## src/rtl/nes_pkg.sv

```systemverilog
// Shared definitions for the 2A03 sprite-DMA / CPU-bus arbiter.
//   dmaState_t    : controller states (IDLE, HALT, ALIGN, GET, PUT)
//   DMA_REG_ADDR  : CPU address whose write starts a sprite DMA
//   OAM_DATA_ADDR : PPU OAM data port that receives each byte
//   XFER_LEN      : bytes moved per DMA (one full page)
package nes_pkg;

  typedef enum logic [2:0] {
    IDLE  = 3'd0,
    HALT  = 3'd1,
    ALIGN = 3'd2,
    GET   = 3'd3,
    PUT   = 3'd4
  } dmaState_t;

  localparam logic [15:0] DMA_REG_ADDR  = 16'h4014;
  localparam logic [15:0] OAM_DATA_ADDR = 16'h2004;
  localparam int          XFER_LEN      = 256;

endpackage

```

## src/rtl/oam_dma_arbiter.sv

```systemverilog
// Sprite-DMA controller and CPU-bus arbiter.
// A CPU write to DMA_REG_ADDR halts the 6502 (ready low), then the block
// owns the system bus and copies page {page,00}..{page,FF} to OAM_DATA_ADDR
// as alternating get (read) / put (write) cycles before handing the bus back.
//
// Ports:
//   clock       in   CPU clock, rising edge
//   reset       in   synchronous, active-high
//   cpuAddr     in   address from the CPU core
//   cpuDataOut  in   CPU write data
//   cpuWrite    in   CPU write strobe (0 = read)
//   busDataIn   in   read data from the system bus
//   ready       out  to CPU ready input (0 halts the core)
//   busAddr     out  muxed system-bus address
//   busDataOut  out  muxed system-bus write data
//   busWrite    out  muxed system-bus write strobe
//   dmaActive   out  high while DMA drives the bus (ALIGN, GET, PUT)
module oam_dma_arbiter #(
  parameter logic [15:0] DMA_REG_ADDR  = nes_pkg::DMA_REG_ADDR,
  parameter logic [15:0] OAM_DATA_ADDR = nes_pkg::OAM_DATA_ADDR,
  parameter int          XFER_LEN      = nes_pkg::XFER_LEN
) (
  input  logic        clock,
  input  logic        reset,
  input  logic [15:0] cpuAddr,
  input  logic [7:0]  cpuDataOut,
  input  logic        cpuWrite,
  input  logic [7:0]  busDataIn,
  output logic        ready,
  output logic [15:0] busAddr,
  output logic [7:0]  busDataOut,
  output logic        busWrite,
  output logic        dmaActive
);

  import nes_pkg::*;

  dmaState_t   r_state;
  dmaState_t   w_nextState;
  logic        r_parity;   // 0 = get slot, 1 = put slot
  logic [7:0]  r_idx;
  logic [7:0]  r_page;
  logic [7:0]  r_data;
  logic        w_trigger;

  assign w_trigger = cpuWrite && (cpuAddr == DMA_REG_ADDR);

  always_comb begin
    w_nextState = r_state;
    case (r_state)
      IDLE:    if (w_trigger) w_nextState = HALT;
      // The 6502 ignores ready during writes, so stay here until the first
      // read cycle. r_parity is the current slot; the following cycle has the
      // opposite parity, so a put-slot halt leads straight into a get slot.
      HALT:    if (!cpuWrite) w_nextState = r_parity ? GET : ALIGN;
      ALIGN:   w_nextState = GET;
      GET:     w_nextState = PUT;
      PUT:     w_nextState = (r_idx == 8'hFF) ? IDLE : GET;
      default: w_nextState = IDLE;
    endcase
  end

  always_ff @(posedge clock) begin
    if (reset) begin
      r_state  <= IDLE;
      r_parity <= 1'b0;
      r_idx    <= 8'h00;
      r_page   <= 8'h00;
      r_data   <= 8'h00;
    end else begin
      r_state  <= w_nextState;
      r_parity <= ~r_parity;
      if ((r_state == IDLE) && w_trigger) begin
        r_page <= cpuDataOut;
        r_idx  <= 8'h00;
      end
      if (r_state == GET) r_data <= busDataIn;
      // 8-bit wrap on the last put; the page never advances.
      if (r_state == PUT) r_idx <= r_idx + 8'd1;
    end
  end

  assign ready     = (r_state == IDLE);
  assign dmaActive = (r_state == ALIGN) || (r_state == GET) || (r_state == PUT);

  always_comb begin
    busAddr    = cpuAddr;
    busDataOut = cpuDataOut;
    busWrite   = cpuWrite;
    case (r_state)
      ALIGN: busWrite = 1'b0;
      GET: begin
        busAddr  = {r_page, r_idx};
        busWrite = 1'b0;
      end
      PUT: begin
        busAddr    = OAM_DATA_ADDR;
        busDataOut = r_data;
        busWrite   = 1'b1;
      end
      default: ;
    endcase
  end

  // Transfer length is tied to the 8-bit index; any other length is unsupported.
  always_ff @(posedge clock) begin
    assert (XFER_LEN == 256) else $error("oam_dma_arbiter: XFER_LEN must be 256");
  end

endmodule

```

## config.mk

```make
export PLATFORM = ihp-sg13g2
export DESIGN_NAME = oam_dma_arbiter
export DESIGN_NICKNAME = d
export VERILOG_FILES = /design/src/rtl/nes_pkg.sv /design/src/rtl/oam_dma_arbiter.sv
export SDC_FILE = /design/constraint.sdc
export NUM_CORES = 1
export LEC_CHECK = 0
export BUFFER_PORTS_ARGS = -buffer_cell sg13g2_buf_2
export CORE_ASPECT_RATIO = 1.4
export CORE_MARGIN = 20
export CORE_UTILIZATION = 40
export DETAILED_ROUTE_END_ITERATION = 12
export GPL_TIMING_DRIVEN = 0
export PLACE_DENSITY_LB_ADDON = 0.1
export SYNTH_ARGS = -nofsm -noshare
export SYNTH_HDL_FRONTEND = slang
export SYNTH_SLANG_ARGS = --single-unit
```

## constraint.sdc

```tcl
create_clock -name clock -period 1.22 [get_ports clock]
set_input_delay 0.366 -clock clock [delete_from_list [all_inputs] [get_ports clock]]
set_output_delay 0.366 -clock clock [all_outputs]
set_load 0.05 [all_outputs]
```

# Word-level counts from Yosys, hierarchy flattened
# Index checks and enable logic that the tools add are counted.
# Widths: inputs -> output; s select.
[word_totals]
inputBits = 35
reg_bits = 28
elab_cells = 33
[op_classes]
n_reduce_logical = 8
n_mux = 10
eq_ne = 8
bitwise_logic = 1
n_addsub = 1
[ops]
columns = ["cell", "n"]
rows = [
  ["$pmux 16 s2", 1],
  ["$mux 8", 3],
  ["$eq 16x15->1 const B", 1],
  ["$pmux 3 s5", 1],
  ["$add 8x1->8 const B", 1],
  ["$eq 8x8->1 const B", 1],
  ["$eq 3x2->1 const B", 2],
  ["$mux 3", 2],
  ["$eq 3x1->1 const B", 1],
  ["$eq 3x3->1 const B", 1],
  ["$logic_not 3->1", 1],
  ["$logic_and 1x1->1", 2],
  ["$logic_or 1x1->1", 2],
  ["$mux 2", 1],
  ["$ne 2x1->1 const B", 1],
  ["$ne 2x2->1 const B", 1],
  ["$pmux 1 s2", 1],
  ["$reduce_and 2->1", 1],
  ["$reduce_bool 2->1", 1],
  ["$reduce_or 2->1", 1],
  ["$mux 1", 1],
  ["$not 1->1", 1],
]

# Depth between registers and ports, before layout
# Gate-level depths: netlist of run 1.
[logic_depth]
ltp_word = 5
depth_mapped = 7
mapped_depth_nobuf = 4

# Worst setup path before layout of run 1
# No wires, ideal clock.
[synth_path]
path_type = "register -> output"
startpoint = "register r_state[1]"
endpoint = "output busAddr[13]"
slack_ns = -0.240
t_required_ns = 0.854
path_stages_with_launch = 6
arrival_ns = 1.094
cell_sequence = "dfrbpq_1 -> nor2b_1 -> a22oi_1 -> buf_1 -> buf_1 -> a22oi_1"
[synth_via]
elab_chain_cells = 2
[synth_lines]
columns = ["element", "line_no", "text"]
rows = [
  ["start: declaration", "oam_dma_arbiter.sv:38", "dmaState_t r_state;"],
  ["start signal: assignment", "oam_dma_arbiter.sv:71", "r_state <= w_nextState;"],
  ["$eq 3x3->1 / $eq 3x2->1 (equally long branches)", "oam_dma_arbiter.sv:90", "case (r_state)"],
  ["$pmux 16 s2 (*)", "oam_dma_arbiter.sv:90", ""],
  ["end: declaration", "oam_dma_arbiter.sv:30", "output logic [15:0] busAddr,"],
]
# Mark *: on every way between the ends. The rest lies on a longest branch, timed or not.

# Worst setup path in the final report of run 1
[layout_path]
startpoint = "register r_state[1]"
endpoint = "output busAddr[9]"
# Same word-level chain as after synthesis.

==> impl_metrics.toml, run 1 <==
[min_path]
min-delay-start = "r_parity"
hold_class = "register to register"

[sta]
setup_slack_ns = -0.285
min_period_over_period_pct = 123
fmax_ghz = 0.665
slew_headroom_pct = 91.3
grt_setup_unrepaired = "yes"
setup_viol = 43
final_max_slew_viol_count = 0
final-hold-violation-count = 0
drv_fanout = 0
worst_pin_slew_ns = 0.217
fin_worst_skew_ns = 0.00327
min_period_ns = 1.50

[detailed_routing]
drtPass1Iterations = 4
vias = 1778
drcViolationCount = 0
wl_per_cell_um = 24.8
vias_per_cell = 5.26
wirelength_um = 8380
drtIter0Drc = 147
ant_nets = 0

[critical_path]
critPathLaunchType = "register"
end_kind = "output port"
slowest_stage = "dfrbpq_2"
worstPathArrival_ns = 1.14
crit_path_cell_trace = "buf_2 > nor2_2 > a22oi_1 > buf_2 > buf_8 > buf_16 > a22oi_1 > inv_2 > buf_8"
crit_path_max_incr_delay_ns = 0.20
crit_start = "r_state[1]"
worstReg2RegStart = "r_state[2]"
crit_type = "register to output port"
critPathRequiredTime_ns = 0.85
crit_fanout = 8

[cts]
cts_tree = "done"
htreeDepth = 2
cts_buffers = 5
insertion_delay_ns = 0.20
cts_hold_buffers = 0
clkSlewWorstSetupHoldPaths_ns = 0.05
cts_buffer_depth = 2
root_buffer = "buf_4"
cts_sinks = 28

[power]
peakVddDrop_uv = 5000
powerDensity_mw_per_mm2 = 431
leakage_nw = 190

[floorplanning]
num_rows = 26
die_area_mm2 = 0.0166
tapCellCount = 0
core-area_mm2 = 0.00731
ios = 62
floorplan.initialDensity_pct = 42.7
die_w_um = 115
die_h_um = 144

[run_status]
violations = "negative setup slack"
status = "finished with violations"

[cells_and_area]
diodes = 0
stdcell_area_mm2 = 0.00493
fillers = 370
syn2layout_area_growth_pct = 58.2
seqCellArea_mm2 = 0.00138
layout_common_cells = "43 x buf_2, 35 x buf_8, 32 x buf_1, 28 x tiehi, 26 x dfrbpq_1"
layout-drive-gt1-share_pct = 36.1
multiInputGateArea_mm2 = 0.00152
final_common_cell = "buf_2"
fin_nets = 372

[global_route]
grt_pass1_wl_um = 12300
antenna_found_initial = 0
grt_usage_pct = 6.89
grt_start_max_net_pins = 9
grt_pass1_vias = 1781
gr-total-overflow = 0

[place]
dp_hpwl_um = 6210
dp_slack_ns = -0.586
place_area_mm2 = 0.00405
numPortBuffers = 60
place_congestion = 0.514

[logic_synthesis]
syn-cell-area_mm2 = 0.00312
syn_inst = 203
ys_ff_latch = 28
yosysWarnings = 1
synth_top_area_cell = "dfrbpq_1"
ys.flop_type = "dfrbpq_1"
avgSynthCellArea_um2 = 15.4
yosysUniqueCellTypes = 29
yosysSeqAreaShare_pct = 44.0
synth_area_leaders = "dfrbpq_1 44%, mux2_1 9.9%, a22oi_1 5.9%"
netlist.area_leader.share_pct = 44.0

[run]
drv_cap = 0
[flip-flops by register name (all words and copies together) (netlist names)]
signal,flops
r_page,8
r_idx,8
r_parity,1
r_data,8
r_state,3
[cells by family (layout without fill, tap and decap cells)]
| logic type | after synthesis | after routing | synth area share [%] |
|---|---|---|---|
| AO/OA/AOI/OAI | 35 | 35 | 11.7 |
| XOR/XNOR | 5 | 5 | 2.33 |
| buffers and inverters | 36 | 144 | 8.38 |
| flip-flops | 28 | 28 | 44.0 |
| multiplexers | 17 | 17 | 9.89 |
| other | 1 | 28 | 0.233 |
| AND/OR/NAND/NOR | 81 | 81 | 23.4 |
[metal layers]
| metal | share of wire [%] | track usage, % | wire, um |
|---|---|---|---|
| Metal2 | 59 | 18.8 | 4980 |
| Metal3 | 36 | 9.32 | 3020 |
| Metal4 | 4.5 | 0.304 | 378 |
| Metal5 | 0 | 0 | 0 |
[per-stage QoR]
step | TNS, ns | std cells | hold WS (ns) | total power [mW] | util, %
4_1_cts | -7.68 | 336 | 0.277 | 2.13 | 66.0
3_5_place_dp | -18.74 | 303 | 0.261 | 1.64 | 55.4
2_1_floorplan | -1.52 | 230 | 0.232 | 1.51 | -
3_3_place_gp | -10.60 | 290 | 0.247 | 1.63 | 54.1
6_report | -7.99 | 338 | 0.271 | 2.13 | 67.5
5_1_grt | -10.39 | 338 | 0.297 | 2.20 | 67.5
[worst paths after layout]
check | to | slack [ns] | depth (start not counted)
worst max-delay path | busAddr[9] | -0.28 | 9
worst min-delay path | r_parity | 0.27 | 1
worst min register to register | r_parity | 0.27 | 1
worst max register to register | r_page[2] | -0.14 | 9
[where the power goes]
group	total, mW	internal (mW)	switching, mW
clock network	0.378	0.179	0.199
logic	0.490	0.228	0.263
registers	1.26	1.25	0.00547
[what timing repair did]
item	in CTS	in global routing
pin swaps	17	16
cloned	0	0
setup buffers	28	8
endpoints found under the setup margin	52	53
hold endpoints to repair	0	0
resized for setup	81	14
[layout make-up]
| type | instances | share of cell area (%) |
|---|---|---|
| plain buffers | 13 | 3.68 |
| inverters | 21 | 2.83 |
| tie cells | 28 | 4.12 |
| multi-input cells | 138 | 30.7 |
| repair buffers | 102 | 28.8 |
| clock buffers | 8 | 1.91 |
| flip-flops and latches | 28 | 27.9 |
[worst max-delay path: cells and delay by family, from the launching register on]
| kind | cells | cell delay, ns |
|---|---|---|
| flops | 1 | 0.20 |
| simple gates | 1 | 0.06 |
| buf+inv | 6 | 0.47 |
| compound gates | 2 | 0.19 |
[synthesized netlist by cell type (all sizes together) (3+ instances only)]
library cell and n:
nand3 6, nor2 8, a22oi 17, buf 15
inv 21, o21ai 5, dfrbpq 28, xor2 4
mux2 17, nor3 7, nor2b 20, nand2 20
a21oi 9, and2 3, nand4 8
Note: power is estimated with default switching activity, not from simulation.
==> run 2: changes to the inputs <==
==> constraint.sdc (replaced) <==
create_clock -name clock -period 1.3 [get_ports clock]
set_input_delay 0.39 -clock clock [delete_from_list [all_inputs] [get_ports clock]]
set_output_delay 0.39 -clock clock [all_outputs]
set_load 0.05 [all_outputs]
==> run 2 against run 1 <==
Against the previous run:
- the run still ends with negative setup slack unresolved
- final cell count is 0.30% lower
- combinational power decreased by 5.7%
- first-iteration DRC count is 37% lower
- global-route usage about the same
- critical path type unchanged
- largest power group unchanged
==> impl_metrics.toml, run 2 (synthesized netlist as in run 1, its figures left out) <==
[run_status]
status = "finished with violations"
violations = "negative setup slack"

[global_route]
grt_usage_pct = 6.85
grt_pass1_wl_um = 12100
grt_pass1_vias = 1699
grt_start_max_net_pins = 9
antenna_found_initial = 0
gr-total-overflow = 0

[sta]
fmax_ghz = 0.671
min_period_ns = 1.49
tns_ns = -4.12
final-hold-violation-count = 0
final_max_slew_viol_count = 0
setup_slack_ns = -0.190
drv_fanout = 0
slew_headroom_pct = 92.0
grt_setup_unrepaired = "yes"
worst_pin_slew_ns = 0.201
fin_worst_skew_ns = 0.00111
min_period_over_period_pct = 115
setup_viol = 27

[floorplanning]
die_area_mm2 = 0.0166
num_rows = 26
core-area_mm2 = 0.00731
ios = 62
die_h_um = 144
tapCellCount = 0
floorplan.initialDensity_pct = 42.7
die_w_um = 115

[cts]
clkSlewWorstSetupHoldPaths_ns = 0.05
cts_tree = "done"
cts_hold_buffers = 0
cts_buffer_depth = 2
root_buffer = "buf_4"
htreeDepth = 2
insertion_delay_ns = 0.20
cts_buffers = 5
cts_sinks = 28

[critical_path]
r2r-end = "r_state[1]"
r2r_cells = 11
slowest_stage = "dfrbpq_2"
critPathLaunchType = "register"
ff2ff_setup_slack_ns = -0.08
crit_path_max_incr_delay_ns = 0.21
crit_type = "register to output port"
worstPathArrival_ns = 1.10
crit_path_cell_trace = "nor2b_2 > a22oi_1 > buf_4 > buf_8 > buf_16 > a22oi_1 > buf_8"
critPathRequiredTime_ns = 0.91
cpLargestDelayFamily = "buffers and inverters"
worstReg2RegStart = "r_state[0]"
path_buf_inv = 4
end_kind = "output port"
crit_fanout = 8

[detailed_routing]
dr_wl_metal3_um = 3050
wl_per_cell_um = 24.8
metal4WireLength_um = 365
ant_nets = 0
wirelength_um = 8360
vias = 1779
drtIter0Drc = 93
highest_layer = "Metal5"
drtPass1Iterations = 4
drt-metal2-wl_um = 4920
drcViolationCount = 0
vias_per_cell = 5.28

[min_path]
hold_class = "register to register"
min-delay-start = "r_parity"
hold_end = "r_parity"
hold_depth = 1

[cells_and_area]
reg.largest.list = "r_data x8, r_idx x8, r_page x8"
syn2layout_area_growth_pct = 58.6
diodes = 0
fin_nets = 371
final_common_cell = "buf_2"
layout_common_cells = "41 x buf_2, 38 x buf_8, 33 x buf_1, 28 x tiehi, 25 x dfrbpq_1"
final-instance-count-excl-fill = 337
layout-drive-gt1-share_pct = 31.8

[power]
leakage_nw = 192
swShare_pct = 22.4
peakVddDrop_uv = 5200
power_frac_clock_pct = 18.3
powerDensity_mw_per_mm2 = 407
seqPwrFrac_pct = 58.7
netSwitchingPower_mw = 0.450
pwr-share-comb_pct = 23.0
p_int_mw = 1.56

[place]
dp_slack_ns = -0.528
place_congestion = 0.523
placed_cells = 303
dp_hpwl_um = 6180
numPortBuffers = 60

[run]
drv_cap = 0
run 2: cell types whose count changed in the layout (fill, tap and decap cells not counted), moves of 2 or more:
cell | previous run | this run
inv_1 | 7 | 20
buf_4 | 11 | 7
inv_2 | 14 | 1
buf_2 | 43 | 41
buf_8 | 35 | 38
run 2: power by group through the flow:
stage | sequential (mW) | combinational (mW) | clock [mW]
global placement | 1.20 | 0.322 | 0
detailed placement | 1.20 | 0.330 | 0
CTS | 1.18 | 0.456 | 0.378
global route | 1.18 | 0.486 | 0.408
finish | 1.18 | 0.462 | 0.368
floorplan | 1.20 | 0.212 | 0
run 2: worst reg2reg max path, delay by kind of cell (launching register included):
kind / cells / stage delay (ns)
simple gates: 2 / 0.15
buf+inv: 7 / 0.54
compound gates: 2 / 0.33
flops: 1 / 0.20
run 2: worst max path at each step:
| stage | start | end | slack [ns] | cells after the start |
|---|---|---|---|---|
| after detailed placement | cpuAddr[13] | r_page[5] | -0.53 | 7 |
| after floorplan | r_state[0] | r_page[5] | -0.05 | 6 |
| after CTS | r_state[0] | busDataOut[5] | -0.25 | 9 |
| after global placement | cpuAddr[13] | r_page[5] | -0.29 | 6 |
| final | r_state[1] | busAddr[13] | -0.19 | 7 |
| after global routing | r_state[1] | busAddr[5] | -0.26 | 8 |
run 2: through the flow:
stage | area [um2] | power (mW) | util (%) | hold slack [ns]
6_report | 4950 | 2.01 | 67.7 | 0.263
5_1_grt | 4950 | 2.07 | 67.7 | 0.276
4_1_cts | 4870 | 2.01 | 66.6 | 0.264
3_5_place_dp | 4000 | 1.53 | 54.7 | 0.248
3_3_place_gp | 3900 | 1.52 | 53.4 | 0.249
2_1_floorplan | 3360 | 1.41 | - | 0.232
run 2: layer usage:
layer | up-vias | track usage, %
Metal5 | - | 0
Metal4 | 4 | 0.525
Metal3 | 62 | 8.98
Metal2 | 760 | 18.8
Metal1 | 953 | -
run 2: layout make-up:
type,count,area [um2]
buffer,13,201
clock buffer,8,94.3
fill,356,2360
inverter,21,116
multi-input combinational,138,1510
sequential,28,1380
tie,28,203
timing repair buffer,101,1450
run 2: repair_timing:
action | in CTS | in global routing
cloned | 0 | 0
setup buffers | 26 | 8
pin swaps | 13 | 9
resized for setup | 87 | 12
endpoints found under the setup margin | 35 | 41
==> run 3: changes to the inputs <==
--- a/config.mk
+++ b/config.mk
@@ -8,7 +8,7 @@
 export BUFFER_PORTS_ARGS = -buffer_cell sg13g2_buf_2
 export CORE_ASPECT_RATIO = 1.4
 export CORE_MARGIN = 20
-export CORE_UTILIZATION = 40
+export CORE_UTILIZATION = 47
 export DETAILED_ROUTE_END_ITERATION = 12
 export GPL_TIMING_DRIVEN = 0
 export PLACE_DENSITY_LB_ADDON = 0.1
==> run 3 against run 2 <==
Against the previous run:
- the run still ends with negative setup slack unresolved
- final cell count up 2.4%
- count of clock-buffer cells in the layout unchanged
- wire length up 6.2%
- first-iteration DRC count up 4.3%
- critical path type unchanged
- highest routed layer is now Metal4
==> impl_metrics.toml, run 3 (synthesized netlist as in run 1, its figures left out) <==
[floorplanning]
ios = 62
floorplan.initialDensity_pct = 50.1
die_area_mm2 = 0.0148
tapCellCount = 0
die_w_um = 109
die_h_um = 136
num_rows = 24
core-area_mm2 = 0.00623

[power]
peakVddDrop_uv = 3530
power_frac_clock_pct = 17.5
powerDensity_mw_per_mm2 = 403
leakage_nw = 124
swShare_pct = 22.1
netSwitchingPower_mw = 0.453
seqPwrFrac_pct = 57.6
p_int_mw = 1.60
pwr-share-comb_pct = 24.9

[critical_path]
critPathLaunchType = "register"
critPathRequiredTime_ns = 0.91
r2r_cells = 9
ff2ff_setup_slack_ns = 0
crit_type = "register to output port"
crit_fanout = 8
end_kind = "output port"
worstPathArrival_ns = 1.15

[global_route]
gr-total-overflow = 0
grt_pass1_vias = 1844
grt_start_max_net_pins = 9
antenna_found_initial = 0
grt_pass1_wl_um = 12800
grt_usage_pct = 8.18

[cts]
htreeDepth = 2
cts_buffer_depth = 2
root_buffer = "buf_4"
cts_tree = "done"
cts_buffers = 5
insertion_delay_ns = 0.20
cts_sinks = 28
clkSlewWorstSetupHoldPaths_ns = 0.05
cts_hold_buffers = 0

[detailed_routing]
drtPass1Iterations = 4
wl_per_cell_um = 25.7
drtIter0Drc = 97
vias = 1931
wirelength_um = 8880
drt-metal2-wl_um = 4950
ant_nets = 0
dr_wl_metal3_um = 3410
vias_per_cell = 5.60
drcViolationCount = 0
metal4WireLength_um = 519

[sta]
setup_viol = 27
fmax_ghz = 0.648
slew_headroom_pct = 92.8
final_max_slew_viol_count = 0
worst_pin_slew_ns = 0.181
min_period_ns = 1.54
drv_fanout = 0
setup_slack_ns = -0.244
grt_setup_unrepaired = "yes"
min_period_over_period_pct = 119
final-hold-violation-count = 0
fin_worst_skew_ns = 0.00492

[cells_and_area]
layout-drive-gt1-share_pct = 31.9
reg.largest.list = "r_data x8, r_idx x8, r_page x8"
fillers = 238
fin_nets = 379
stdcell_area_mm2 = 0.00509
diodes = 0
syn2layout_area_growth_pct = 63.2
layout_common_cells = "40 x buf_8, 40 x buf_1, 39 x buf_2, 28 x tiehi, 25 x dfrbpq_1"

[run]
drv_cap = 0

[place]
place_congestion = 0.574
dp_hpwl_um = 6150
dp_slack_ns = -0.523
numPortBuffers = 60
place_area_mm2 = 0.00400

[run_status]
status = "finished with violations"
violations = "negative setup slack"

[min_path]
hold_depth = 1
hold_class = "register to register"
-- run 3: stage by stage --
| step | std cells | utilization [%] | TNS (ns) | hold WS (ns) | power, mW |
|---|---|---|---|---|---|
| global placement | 290 | 62.7 | -7.61 | 0.246 | 1.52 |
| floorplan | 230 | - | -0.140 | 0.232 | 1.41 |
| global route | 345 | 81.7 | -6.11 | 0.277 | 2.11 |
| finish | 345 | 81.7 | -4.63 | 0.259 | 2.05 |
| detailed placement | 303 | 64.2 | -15.31 | 0.247 | 1.53 |
| CTS | 334 | 78.0 | -4.81 | 0.262 | 2.01 |
-- run 3: path summary, 6_finish.rpt --
path                                   end       start
worst min-delay path              r_parity    r_parity
worst max register to register   r_page[6]  r_state[0]
worst min register to register    r_parity    r_parity
worst max-delay path            busAddr[8]  r_state[1]
-- run 3: routing by layer --
layer   up-vias  global-route usage (%)  share of wire, %
Metal1      974                       -                 -
Metal2      879                    24.1                56
Metal3       78                    10.7                38
Metal4        0                   0.102               5.8
Metal5        -                       0                 0
-- run 3: power groups by stage --
stage / clock network [mW] / registers [mW] / logic (mW)
finish: 0.359 / 1.18 / 0.510
CTS: 0.369 / 1.18 / 0.465
global route: 0.390 / 1.18 / 0.538
floorplan: 0 / 1.20 / 0.212
detailed placement: 0 / 1.20 / 0.330
global placement: 0 / 1.20 / 0.320
-- run 3: worst max-delay path: stages, from the launching register on --
cell	delay, ns
dfrbpq_2	0.19
nor2b_2	0.13
buf_1	0.08
and2_2	0.14
buf_8	0.10
buf_16	0.07
a22oi_1	0.08
inv_1	0.07
buf_8	0.10
-- run 3: cell type report --
type	instances	area, um2	area share, %
plain buffers	13	201	3.96
clock buffers	8	94.3	1.85
inverters	21	116	2.28
multi-input cells	138	1520	29.9
flip-flops and latches	28	1380	27.1
tie cells	28	203	3.99
repair buffers	109	1570	30.9
-- run 3: repair_timing --
item | CTS | global route
setup endpoints to repair | 42 | 52
pin swaps | 14 | 13
cloned | 0 | 0
resized for setup | 87 | 19
setup buffers | 27 | 13
